--- src/rtl/fifo_uart_pkg.sv ---
// fifo_uart_pkg: shared state encoding and default sizing for the FIFO-fed UART transmitter
package fifo_uart_pkg;
  localparam int DEF_DATA_W = 8;
  localparam int DEF_CLKS_PER_BIT = 16;
  localparam logic [2:0] S_IDLE = 3'd0;
  localparam logic [2:0] S_FETCH = 3'd1;
  localparam logic [2:0] S_LATCH = 3'd2;
  localparam logic [2:0] S_START = 3'd3;
  localparam logic [2:0] S_DATA = 3'd4;
  localparam logic [2:0] S_STOP = 3'd5;
  typedef enum logic [2:0] {
    IDLE = S_IDLE, FETCH = S_FETCH, LATCH = S_LATCH,
    START = S_START, DATA = S_DATA, STOP = S_STOP
  } state_t;
endpackage

--- src/rtl/baud_tick_gen.sv ---
// baud_tick_gen: counts 0..CLKS_PER_BIT-1 and pulses tick on the last count of each bit
module baud_tick_gen #(
  parameter int CLKS_PER_BIT = 16
) (
  input  logic clk,
  input  logic rst,
  input  logic clr,
  output logic tick
);
  localparam int W = $clog2(CLKS_PER_BIT);
  logic [W-1:0] cnt_q, cnt_d;
  always_comb begin
    tick = cnt_q == W'(CLKS_PER_BIT - 1);
    cnt_d = (clr || tick) ? '0 : cnt_q + 1'b1;
  end
  always_ff @(posedge clk or posedge rst)
    if (rst) cnt_q <= '0;
    else cnt_q <= cnt_d;
endmodule

--- src/rtl/fifo_uart_tx.sv ---
// fifo_uart_tx: pops bytes from a show-ahead-less FIFO read port and sends them as 8N1-style frames
module fifo_uart_tx
  import fifo_uart_pkg::*;
#(
  parameter int CLKS_PER_BIT = DEF_CLKS_PER_BIT,
  parameter int DATA_W = DEF_DATA_W
) (
  input  logic              clk,
  input  logic              rst,
  input  logic              fifo_empty,
  input  logic [DATA_W-1:0] fifo_data,
  output logic              fifo_rd_en,
  output logic              tx,
  output logic              busy,
  output logic              done
);
  localparam int BW = $clog2(DATA_W + 1);
  state_t state_q, state_d;
  logic [DATA_W-1:0] shift_q, shift_d;
  logic [BW-1:0] bit_q, bit_d;
  logic tx_q, tx_d, tick, clr, last;
  baud_tick_gen #(.CLKS_PER_BIT(CLKS_PER_BIT)) u_baud (
    .clk(clk), .rst(rst), .clr(clr), .tick(tick)
  );
  always_comb begin
    clr = state_q inside {IDLE, FETCH, LATCH};
    last = bit_q == BW'(DATA_W - 1);
    state_d = state_q;
    case (state_q)
      IDLE:    if (!fifo_empty) state_d = FETCH;
      FETCH:   state_d = LATCH;
      LATCH:   state_d = START;
      START:   if (tick) state_d = DATA;
      DATA:    if (tick && last) state_d = STOP;
      STOP:    if (tick) state_d = fifo_empty ? IDLE : FETCH;
      default: state_d = IDLE;
    endcase
    shift_d = state_q == LATCH ? fifo_data : (state_q == DATA && tick) ? shift_q >> 1 : shift_q;
    bit_d = state_q == LATCH ? '0 : (state_q == DATA && tick) ? bit_q + 1'b1 : bit_q;
    // tx is registered from the next state so the line changes exactly at state boundaries
    tx_d = state_d == DATA ? shift_d[0] : state_d != START;
  end
  always_ff @(posedge clk or posedge rst)
    if (rst) begin
      state_q <= IDLE;
      shift_q <= '0;
      bit_q <= '0;
      tx_q <= 1'b1;
    end else begin
      state_q <= state_d;
      shift_q <= shift_d;
      bit_q <= bit_d;
      tx_q <= tx_d;
    end
  assign fifo_rd_en = state_q == FETCH;
  assign busy = state_q != IDLE;
  assign done = state_q == STOP && tick;
  assign tx = tx_q;
endmodule

--- config.mk ---
export PLATFORM = asap7
export DESIGN_NAME = fifo_uart_tx
export DESIGN_NICKNAME = d
export VERILOG_FILES = /design/src/rtl/fifo_uart_pkg.sv /design/src/rtl/baud_tick_gen.sv /design/src/rtl/fifo_uart_tx.sv
export SDC_FILE = /design/constraint.sdc
export NUM_CORES = 1
export LEC_CHECK = 0
export BUFFER_PORTS_ARGS = -buffer_cell BUFx2_ASAP7_75t_R
export CORE_UTILIZATION = 40
export CORNER = TC
export CTS_CLUSTER_SIZE = 25
export DETAILED_ROUTE_END_ITERATION = 8
export GPL_TIMING_DRIVEN = 0
export SETUP_SLACK_MARGIN = 30.0
export SYNTH_ARGS = -nofsm -noshare
export SYNTH_HDL_FRONTEND = slang
export SYNTH_SLANG_ARGS = --single-unit
export TNS_END_PERCENT = 30
--- constraint.sdc ---
# times in ps, capacitances in fF
create_clock -name clk -period 440 [get_ports clk]
set_input_delay 44 -clock clk [delete_from_list [all_inputs] [get_ports clk]]
set_output_delay 44 -clock clk [all_outputs]
set_load 2 [all_outputs]
After elaboration in Yosys (flattened, before gate mapping)
Index checks and enable logic that the tools add are counted.
{ "word_totals": {"register_bits": 20, "input_bits": 11, "out_inout_bits": 4, "word_cells": 37} }
{ "op_classes": {"n_addsub": 2, "n_eq_ne": 9, "n_mux": 12, "reduce_logical": 8} }
{ "op_table": {"columns": ["cell", "count"], "rows": [
  ["case mux 3 bit (6 select lines)", 1],
  ["2-to-1 mux 8 bit", 2],
  ["2-to-1 mux 3 bit", 4],
  ["2-to-1 mux 4 bit", 3],
  ["equality test 3 bit, second input constant", 3],
  ["adder 4 x 1 -> 4 bit, second input constant", 2],
  ["equality test 3 x 2 -> 1 bit, second input constant", 2],
  ["nonzero test 3 bit", 2],
  ["equality test 4 x 3 -> 1 bit, second input constant", 1],
  ["equality test 4 bit, second input constant", 1],
  ["equality test 3 x 1 -> 1 bit, second input constant", 1],
  ["logical AND 1 bit", 3],
  ["zero test 3 bit", 1],
  ["inequality test 3 x 2 -> 1 bit, second input constant", 1],
  ["2-to-1 mux 1 bit", 2],
  ["nonzero test 2 bit", 1],
  ["logical OR 1 bit", 1]
]} }

Logic depth before layout (Yosys ltp)
Gate-level depths: netlist of run 1.
{ "depth": {"depth_word": 6, "depth_mapped": 7, "mapped_depth_nobuf": 5} }

Cells and area by module
A second synthesis of run 1 with hierarchy kept.
{ "unflattened": {"hier_cells": 108, "hier_area_um2": 15.848} }
{ "modules_own_cells": {"columns": ["mod", "instances", "cells_per_inst", "area_each_um2", "seq_area_each_um2"], "rows": [
  ["fifo_uart_tx", 1, 89, 12.758, 6.065],
  ["baud_tick_gen", 1, 19, 3.091, 1.516]
]} }

Least setup slack after synthesis of run 1
No wires, ideal clock.
{ "synth_timing": {"path_kind": "reg2reg", "startpoint": "register u_baud.cnt_q[0]", "endpoint": "register bit_q[2]", "setup_time_ps": 18.8, "t_arrival_ps": 285.0, "t_required_ps": 421.2, "path_slack_ps": 136.2, "path_stages_with_launch": 8, "n_path_buf": 2, "synth_period_minus_slack_ps": 303.8, "cell_sequence": "DFFASRHQNx1 > BUFx6f > OR4x1 > OR4x1 > BUFx6f > OR3x1 > XOR2x2 > AND2x2"} }
{ "synth_between": {"elab_chain_len": 3} }
{ "synth_lines": {"columns": ["item", "line_no", "text"], "rows": [
  ["from (decl)", "baud_tick_gen.sv:11", "logic [W-1:0] cnt_q, cnt_d;"],
  ["from (signal assigned)", "baud_tick_gen.sv:18", "else cnt_q <= cnt_d;"],
  ["equality test 4 bit", "baud_tick_gen.sv:13", "tick = cnt_q == W'(CLKS_PER_BIT - 1);"],
  ["logical AND 1 bit", "fifo_uart_tx.sv:39", "bit_d = state_q == LATCH ? '0 : (state_q == DATA && tick) ? bit_q + 1'b1 : bit_q;"],
  ["nonzero test 2 bit (no line)", null, null],
  ["to (signal assigned)", "fifo_uart_tx.sv:52", "bit_q <= bit_d;"],
  ["to (decl)", "fifo_uart_tx.sv:20", "logic [BW-1:0] bit_q, bit_d;"]
]} }
No other way between the ends.
A chain may end at the register's enable or synchronous reset.

Worst setup path after layout of run 1
{ "layout_timing": {"startpoint": "register u_baud.cnt_q[2]", "endpoint": "register bit_q[2]"} }
The elaborated chain is that of the path after synthesis.

==> results.yml, run 1 <==
synth:
  synth_area_um2: 15.7
  async_reset_ff_share_pct: 100
  seq_area_frac_synth_pct: 48.3
  ys_top_cells_by_count: "DFFASRHQNx1, INVx1, AND2x2"
  yosysMostFrequentCell: "DFFASRHQNx1"
  synth_top_cell_by_area: "DFFASRHQNx1"
  yosysUniqueCellTypes: 27
  ys_ff_latch: 20
  synthCells: 107
  ys.flop_type: "DFFASRHQNx1"
  synthTopCellsByArea: "DFFASRHQNx1, AND2x2, AO221x1"
  synth_top_area_share_pct: 48.3
  synth_area_per_cell_um2: 0.147
  yosys_warnings: 1
finish:
  drive_gt1_share_pct: 29.2
  n_antenna_cell: 0
  fillCellCount: 206
  layout.nets: 156
  area_growth_pct: 22.5
sta:
  setup_tns_ps: 0
  max_slew.worst_pin.slew_ps: 170
  clock-skew-final_ps: 4.52
  period_minus_slack_ps: 321
  max_freq_mhz: 3110
  hold_viol_final: 0
  finalMaxSlewViolations: 0
  slew_headroom_pct: 46.7
  holdWs_ps: 11.7
  rsz0062_at_grt: "no"
  post-route-period-util_pct: 73.0
  setup_viol: 0
routing:
  routedWlPerCell_um: 1.46
  drt_first_pass_iters: 2
  m2_length_um: 108
  dr_wl_m4_um: 18
  m3_length_um: 130
  via_per_inst: 5.85
  ant_nets: 0
  vias: 1100
  routed_wl_um: 275
  first_iter_violations: 19
  drc: 0
global_route:
  track_usage_pct: 5.28
  grt_pass1_wl_um: 456
  grt_max_degree: 21
  grt_pass1_vias: 1028
  grt-ovfl-total: 0
run_status:
  outcome: "completed"
clocking:
  cts.sinks: 20
  cts_resized: 0
  post_cts.repair.setup_buffers: 0
  hold_buffers: 0
  htreeDepth: 1
  path_clk_slew_ps: 36
  cts_made_buffers: 3
  cts.path.max_buffers: 2
  clockRootBuffer: "BUFx2"
  insertion_delay_ps: 47
  cts_tree: "done"
floorplanning:
  die_area_um2: 68.3
  core_area_um2: 36.9
  ios: 15
  initial_utilization_pct: 42.5
  die_h_um: 8.26
  fp.dieW_um: 8.26
  rows: 22
worst_setup_path:
  path_max_fanout: 7
  cp_top_family: "simple AND/OR/NAND/NOR gates"
  start_kind: "flip-flop"
  cpPeakStageDelay_ps: 85
  arrival_ps: 354
  cp_num_buf_inv: 1
  worst_path_max_delay_cell: "DFFASRHQNx1"
  critPathKind: "flip-flop to flip-flop"
  crit_chain: "OR4x1 -> OR4x1 -> BUFx6f -> OR3x1 -> XOR2x2 -> AND2x2"
  end_kind: "flip-flop"
  crit_required_ps: 472
  critPathMostFrequentCell: "OR4x1"
pwr:
  total_leakage_power_uw: 0.0129
  max-vdd-ir-drop_uv: 2190
  powerDensity_nw_per_um2: 10900
place:
  place.gp.congestion: 0.463
  dp_hpwl_um: 209
  port_buffers: 14
worst_hold_path:
  hold_path.class: "primary input to flip-flop"
run:
  cap_violations: 0
worst paths after layout:
path                       slack (ps)                      start                endpoint  cells past startpoint
setup reg to reg                  119  u_baud.cnt_q[2]$_DFF_PP0_    bit_q[2]$_DFFE_PP0P_                      6
max in group asynchronous         338                        rst            tx$_DFF_PP1_                      2
setup / recovery                  119  u_baud.cnt_q[2]$_DFF_PP0_    bit_q[2]$_DFFE_PP0P_                      6
hold reg to reg                    72     shift_q[6]$_DFFE_PP0P_  shift_q[6]$_DFFE_PP0P_                      2
hold / removal                     12               fifo_data[0]    shift_q[0]$_DFF_PP0_                      2
min in group asynchronous          32                        rst    state_q[1]$_DFF_PP0_                      2
metal layers:
layer  GRT usage [%]  part of all wire (%)  up-vias
M3              9.23                    47       51
M7                 0                     0        -
M1                 -                     -      419
M6                 0                     0        0
M5              2.96                   6.2        0
M4              1.29                   6.5       14
M2              12.6                    39      616
kinds of logic (layout without fill, tap and decap cells):
group / after synthesis / count (layout) / share of synthesized area (%)
and+or+nand+nor: 41 / 41 / 25.0
xor gates and xnor gates: 4 / 4 / 4.09
AOI/OAI and AO/OA: 19 / 19 / 14.4
DFF: 20 / 20 / 48.3
buffers and inverters: 22 / 40 / 7.90
other: 1 / 20 / 0.279
power by group:
part           switching [µW]  total (µW)  internal [µW]
registers                11.2        84.6           73.4
clock network            17.2        31.9           14.7
logic                    46.9        92.5           45.6
total                    75.3         209            134
flip-flops by register name, summed over array words and instances, names as in the netlist:
register      cells
bit_q             4
tx                1
shift_q           8
state_q           3
u_baud.cnt_q      4
worst register-to-register path: stages (launching register included):
cell	delay, ps
DFFASRHQNx1	85
OR4x1	62
OR4x1	47
BUFx6f	23
OR3x1	35
XOR2x2	36
AND2x2	19
cell usage in the layout, fill, tap and decap left out:
| master | n |
|---|---|
| AOI21x1 | 1 |
| OAI21x1 | 4 |
| AO22x1 | 1 |
| BUFx6f | 2 |
| DFFASRHQNx1 | 20 |
| AO21x1 | 4 |
| AO221x1 | 6 |
| NOR2x1 | 3 |
| TIEHIx1 | 20 |
| AND3x1 | 8 |
| NAND2x1 | 3 |
| OR4x1 | 5 |
| XNOR2x2 | 1 |
| OA21x2 | 1 |
| OR2x2 | 1 |
| OR3x1 | 2 |
| INVx1 | 18 |
| NOR3x1 | 1 |
| OR5x1 | 2 |
| AND2x2 | 13 |
| BUFx2 | 18 |
| AO32x1 | 1 |
| XOR2x2 | 3 |
| AO21x2 | 1 |
| BUFx3 | 1 |
| NAND3x1 | 1 |
| AND5x1 | 2 |
| BUFx8 | 1 |
through the flow:
stage | total power, µW | cell area (µm²) | setup WS, ps | instances | util, %
3_5_place_dp | 179 | 18.8 | 126 | 184 | 51.0
6_report | 209 | 19.2 | 119 | 188 | 52.1
2_1_floorplan | 166 | 16.5 | 136 | 126 | -
4_1_cts | 210 | 19.2 | 120 | 188 | 52.1
5_1_grt | 217 | 19.2 | 110 | 188 | 52.1
3_3_place_gp | 178 | 18.8 | 127 | 184 | 51.0
final cells by class:
type                    count  area, µm²  area share (%)
well taps                  44       1.28            6.68
tie cells                  20      0.875            4.55
flip-flops and latches     20       7.58            39.5
clock buffers               4      0.394            2.05
plain buffers               4      0.452            2.35
inverters                  18      0.787            4.10
repair buffers             14       1.02            5.31
multi-input cells          64       6.82            35.5
Power figures use the tool's default switching activity.
==> inputs of run 2 (changes only) <==
- ABC_AREA: unset -> 1
- clock period: 440 -> 270 ps (I/O delays scaled with it)
==> run 2 against run 1 <==
Hold slack worse by 2.1 ps. Combinational power decreased by 88%. Register-to-register slack worse by 87 ps. Area after synthesis grew 7.1%. Utilization is 5.3 points higher. Global-route usage up 0.40 points. Routed wire length increased by 11%. Non-clock buffer count rose by 20. First-iteration DRC count down 37%.
==> results.yml, run 2 <==
synth:
  ys_ff_latch: 20
  yosysUniqueCellTypes: 26
  ys_top_cells_by_count: "DFFASRHQNx1, INVx1, NAND2x1"
  yosys_warnings: 1
  synth_area_per_cell_um2: 0.142
  async_reset_ff_share_pct: 100
  seq_area_frac_synth_pct: 45.1
  synthTopCellsByArea: "DFFASRHQNx1, NAND2x1, OAI21x1"
  synth_top_cell_by_area: "DFFASRHQNx1"
  synth_top_area_share_pct: 45.1
  synthCells: 118
  yosysMostFrequentCell: "DFFASRHQNx1"
  synth_area_um2: 16.8
  ys.flop_type: "DFFASRHQNx1"
sta:
  setup_viol: 0
  setup_tns_ps: 0
  post-route-period-util_pct: 89.3
  rsz0062_at_grt: "yes"
  slew_headroom_pct: 45.5
  hold_viol_final: 0
  finalMaxSlewViolations: 0
  max_freq_mhz: 4150
  max_slew.worst_pin.slew_ps: 174
  holdWs_ps: 9.61
  clock-skew-final_ps: 4.05
  period_minus_slack_ps: 241
place:
  place.gp.congestion: 0.485
  dp_hpwl_um: 197
  port_buffers: 14
run_status:
  outcome: "completed"
pwr:
  max-vdd-ir-drop_uv: 2270
  powerDensity_nw_per_um2: 5230
  total_leakage_power_uw: 0.0225
clocking:
  path_clk_slew_ps: 36
  cts_tree: "done"
  cts.sinks: 20
  clockRootBuffer: "BUFx2"
  htreeDepth: 1
  cts_made_buffers: 3
  insertion_delay_ps: 47
  cts.path.max_buffers: 2
routing:
  via_per_inst: 5.35
  ant_nets: 0
  drc: 0
  drt_first_pass_iters: 2
  routedWlPerCell_um: 1.34
  vias: 1215
  first_iter_violations: 12
  routed_wl_um: 305
floorplanning:
  initial_utilization_pct: 42.1
  rows: 23
  die_h_um: 8.48
  ios: 15
  fp.dieW_um: 8.48
  core_area_um2: 39.9
  die_area_um2: 71.9
finish:
  largest_reg_flops: 8
  layout.nets: 193
  final_common_cell: "BUFx3"
  multi_input_area_um2: 8.34
  drive_gt1_share_pct: 43.6
  seqCellArea_um2: 7.58
  area_growth_pct: 36.4
  reg_top3: "shift_q x8, bit_q x4, u_baud.cnt_q x4"
  n_antenna_cell: 0
  layout_common_cells: "BUFx3, DFFASRHQNx1, TIEHIx1, INVx1, BUFx2"
  fillCellCount: 232
  regMostFlops: "shift_q"
worst_setup_path:
  cp_top_family: "flip-flops"
  worst_path_max_delay_cell: "DFFASRHQNx1"
  path_max_fanout: 4
  end_kind: "primary output"
  cpPeakStageDelay_ps: 87
  start_kind: "flip-flop"
  crit_chain: "AND3x4 -> NAND2x2 -> INVx1 -> BUFx3"
  cp_num_buf_inv: 2
  critPathKind: "flip-flop to primary output"
  arrival_ps: 214
  crit_required_ps: 243
global_route:
  use_m2_pct: 11.1
  grt-busiest-layer: "M3"
  use_m4_pct: 1.49
  grt_pass1_vias: 1224
  use_m3_pct: 12.6
  grt_max_degree: 21
  track_usage_pct: 5.68
  grt_pass1_wl_um: 507
  grt-ovfl-total: 0
run:
  cap_violations: 0
worst_hold_path:
  hold_path.class: "primary input to flip-flop"
-- run 2: path summary, 6_finish.rpt --
check / startpoint / end / slack (ps) / cells past startpoint
setup / recovery: state_q[1]$_DFF_PP0_ / done / 29 / 4
hold / removal: fifo_empty / state_q[0]$_DFF_PP0_ / 10 / 3
setup reg to reg: state_q[0]$_DFF_PP0_ / bit_q[1]$_DFFE_PP0P_ / 32 / 7
hold reg to reg: shift_q[7]$_DFFE_PP0P_ / shift_q[7]$_DFFE_PP0P_ / 66 / 2
max in group asynchronous: rst / tx$_DFF_PP1_ / 180 / 2
min in group asynchronous: rst / u_baud.cnt_q[1]$_DFF_PP0_ / 16 / 2
-- run 2: area by class of cell --
class                      instances  share of cell area, %
sequential                        20                   33.1
timing repair inverter             1                  0.255
timing repair buffer              38                   14.4
clock inverter                     1                  0.318
inverter                          21                   4.84
multi-input combinational         77                   36.4
tie                               20                   3.82
tap                               46                   5.86
clock buffer                       3                  0.955
-- run 2: cell families after synthesis --
kind of cell	synth area share, %
AO/OA/AOI/OAI	16.6
XOR/XNOR	1.91
buffers and inverters	6.51
flip-flops	45.1
other	0.260
AND/OR/NAND/NOR	29.6
-- run 2: power breakdown --
group | switching, µW | internal, µW
registers | 0.629 | 66.5
clock network | 28.5 | 13.1
logic | 6.42 | 4.60
-- run 2: routing by layer --
metal  share of wire (%)  vias up  wire (µm)
M1                     -      481          -
M2                    37      680        113
M3                    52       43        159
M4                   5.9       11         18
M5                   4.3        0         13
M6                     0        0          0
M7                     0        -          0
-- run 2: stage by stage --
step / power, µW / cell area, µm² / utilization, % / setup WS [ps] / cells
after floorplan: 76.5 / 17.6 / - / 39.5 / 137
after CTS: 121 / 22.2 / 55.8 / 29.1 / 221
final: 120 / 22.9 / 57.4 / 28.9 / 227
after detailed placement: 80.1 / 20.0 / 50.1 / 22.1 / 197
after global placement: 80.0 / 20.0 / 50.1 / 23.4 / 197
after global routing: 123 / 22.9 / 57.4 / 23.4 / 227
-- run 2: repair_timing --
item                                    CTS  global route
endpoints found under the setup margin   16            15
hold buffers                              1             0
endpoints found under the hold margin     1             0
gates cloned                              1             1
pin swaps                                 7             6
setup buffers                            18             5
resized for setup                         5             4
-- run 2: worst min-delay path: cells and delay by family --
| family | cells | cell delay [ps] |
|---|---|---|
| simple gates | 1 | 22 |
| compound gates | 1 | 12 |
| buf+inv | 1 | 16 |
==> inputs of run 3 (changes only) <==
- PLACE_DENSITY_LB_ADDON: unset -> 0.08
==> run 3 against run 2 <==
Critical path depth is 3 higher. Hold slack got worse by 0.84 ps. Non-clock buffer count shrank 5. Critical endpoint is now bit_q[1]$_DFFE_PP0P_. Count of clock-buffer cells in the layout is the same. Die area did not move. Sequential cell count did not move.
==> results.yml, run 3 (synthesis results as in run 2) <==
pwr:
  total_power_uw: 120
  max-vdd-ir-drop_uv: 2190
  powerDensity_nw_per_um2: 5310
  total_leakage_power_uw: 0.0217
worst_setup_path:
  crit_required_ps: 302
  crit_chain: "INVx4 -> BUFx6f -> NOR3x2 -> NAND2x2 -> OR2x2 -> NAND2x1 -> AND3x2"
  critPathKind: "flip-flop to flip-flop"
  end_kind: "flip-flop"
  start_kind: "flip-flop"
  worst_path_max_delay_cell: "DFFASRHQNx1"
  arrival_ps: 274
  cp_num_buf_inv: 2
  path_max_fanout: 8
  cp_top_family: "simple AND/OR/NAND/NOR gates"
  cpPeakStageDelay_ps: 76
finish:
  layout_common_cells: "DFFASRHQNx1, TIEHIx1, BUFx3, INVx1, BUFx2"
  n_antenna_cell: 0
  multi_input_area_um2: 8.34
  fillCellCount: 228
  design_area_um2: 22.5
  fin_util_pct: 56.5
  drive_gt1_share_pct: 42.0
  reg_top3: "shift_q x8, bit_q x4, u_baud.cnt_q x4"
  regMostFlops: "shift_q"
  seqCellArea_um2: 7.58
  layout.nets: 188
  largest_reg_flops: 8
  area_growth_pct: 34.2
routing:
  first_iter_violations: 15
  routedWlPerCell_um: 1.34
  via_per_inst: 5.31
  routed_wl_um: 298
  drt_first_pass_iters: 2
  vias: 1179
  drc: 0
  ant_nets: 0
clocking:
  clockRootBuffer: "BUFx2"
  path_clk_slew_ps: 37
  cts_made_buffers: 3
  htreeDepth: 1
  cts.path.max_buffers: 2
  cts.sinks: 20
  cts_tree: "done"
  insertion_delay_ps: 47
global_route:
  track_usage_pct: 5.32
  grt_max_degree: 21
  grt_pass1_wl_um: 473
  grt_pass1_vias: 1124
  grt-ovfl-total: 0
place:
  port_buffers: 14
  dp_hpwl_um: 201
  place_area_um2: 20.0
  place.gp.congestion: 0.494
run:
  cap_violations: 0
sta:
  slew_headroom_pct: 45.9
  setup_viol: 0
  period_minus_slack_ps: 243
  clock-skew-final_ps: 4.16
  setup_tns_ps: 0
  rsz0062_at_grt: "yes"
  post-route-period-util_pct: 89.9
  max_slew.worst_pin.slew_ps: 173
  max_freq_mhz: 4120
  hold_viol_final: 0
  finalMaxSlewViolations: 0
floorplanning:
  rows: 23
  die_h_um: 8.48
  fp.dieW_um: 8.48
  initial_utilization_pct: 42.1
  core_area_um2: 39.9
  ios: 15
  die_area_um2: 71.9
run_status:
  outcome: "completed"
worst_hold_path:
  hold_path.class: "primary input to flip-flop"
[run 3: metal layers]
metal	global-route usage [%]	wire, µm	part of all wire, %	up-vias
M1	-	-	-	471
M2	11.0	108	36	651
M3	10.9	157	53	44
M4	1.61	18	6.0	13
M5	2.50	13	4.4	0
M6	0	0	0	0
M7	0	0	0	-
[run 3: final timing paths]
check | startpoint | end | slack, ps | cells after the start
max | state_q[0]$_DFF_PP0_ | bit_q[1]$_DFFE_PP0P_ | 27 | 7
min reg2reg | shift_q[7]$_DFFE_PP0P_ | shift_q[7]$_DFFE_PP0P_ | 67 | 2
max reg2reg | state_q[0]$_DFF_PP0_ | bit_q[1]$_DFFE_PP0P_ | 27 | 7
max in group asynchronous | rst | tx$_DFF_PP1_ | 181 | 2
min in group asynchronous | rst | u_baud.cnt_q[2]$_DFF_PP0_ | 15 | 2
min | fifo_empty | state_q[0]$_DFF_PP0_ | 9 | 3
[run 3: cell type report]
class                   count  share of cell area [%]
well taps                  46                    5.95
clock inverters             1                   0.323
tie cells                  20                    3.88
repair buffers             33                    13.1
inverters                  21                    4.92
multi-input cells          77                    37.0
clock buffers               3                   0.970
flip-flops and latches     20                    33.6
repair inverters            1                   0.259
[run 3: power breakdown]
group / switching [µW] / internal, µW
combinational: 6.40 / 4.58
clock: 28.4 / 13.1
sequential: 0.694 / 66.5
total: 35.5 / 84.2
[run 3: worst register-to-register path: stages (launching register included)]
cell and delay, ps:
DFFASRHQNx1 76, INVx4 16, BUFx6f 22, NOR3x2 15, NAND2x2 23, OR2x2 35, NAND2x1 11, AND3x2 29
[run 3: per-stage QoR]
step                      setup WS (ps)  hold slack, ps  std cells
after floorplan                    39.5            35.4        137
after global placement             24.9            52.4        197
after detailed placement           23.4            52.5        197
after CTS                          22.3            6.17        213
after global routing               20.0            5.15        222
final                              27.3            8.77        222
[run 3: timing repair]
item                                    4_1_cts  5_1_grt
resized for setup                             2        6
endpoints found under the setup margin       16       15
hold buffers                                  1        0
gates cloned                                  0        2
setup buffers                                11        7
hold endpoints to repair                      1        0
pin swaps                                     1        7
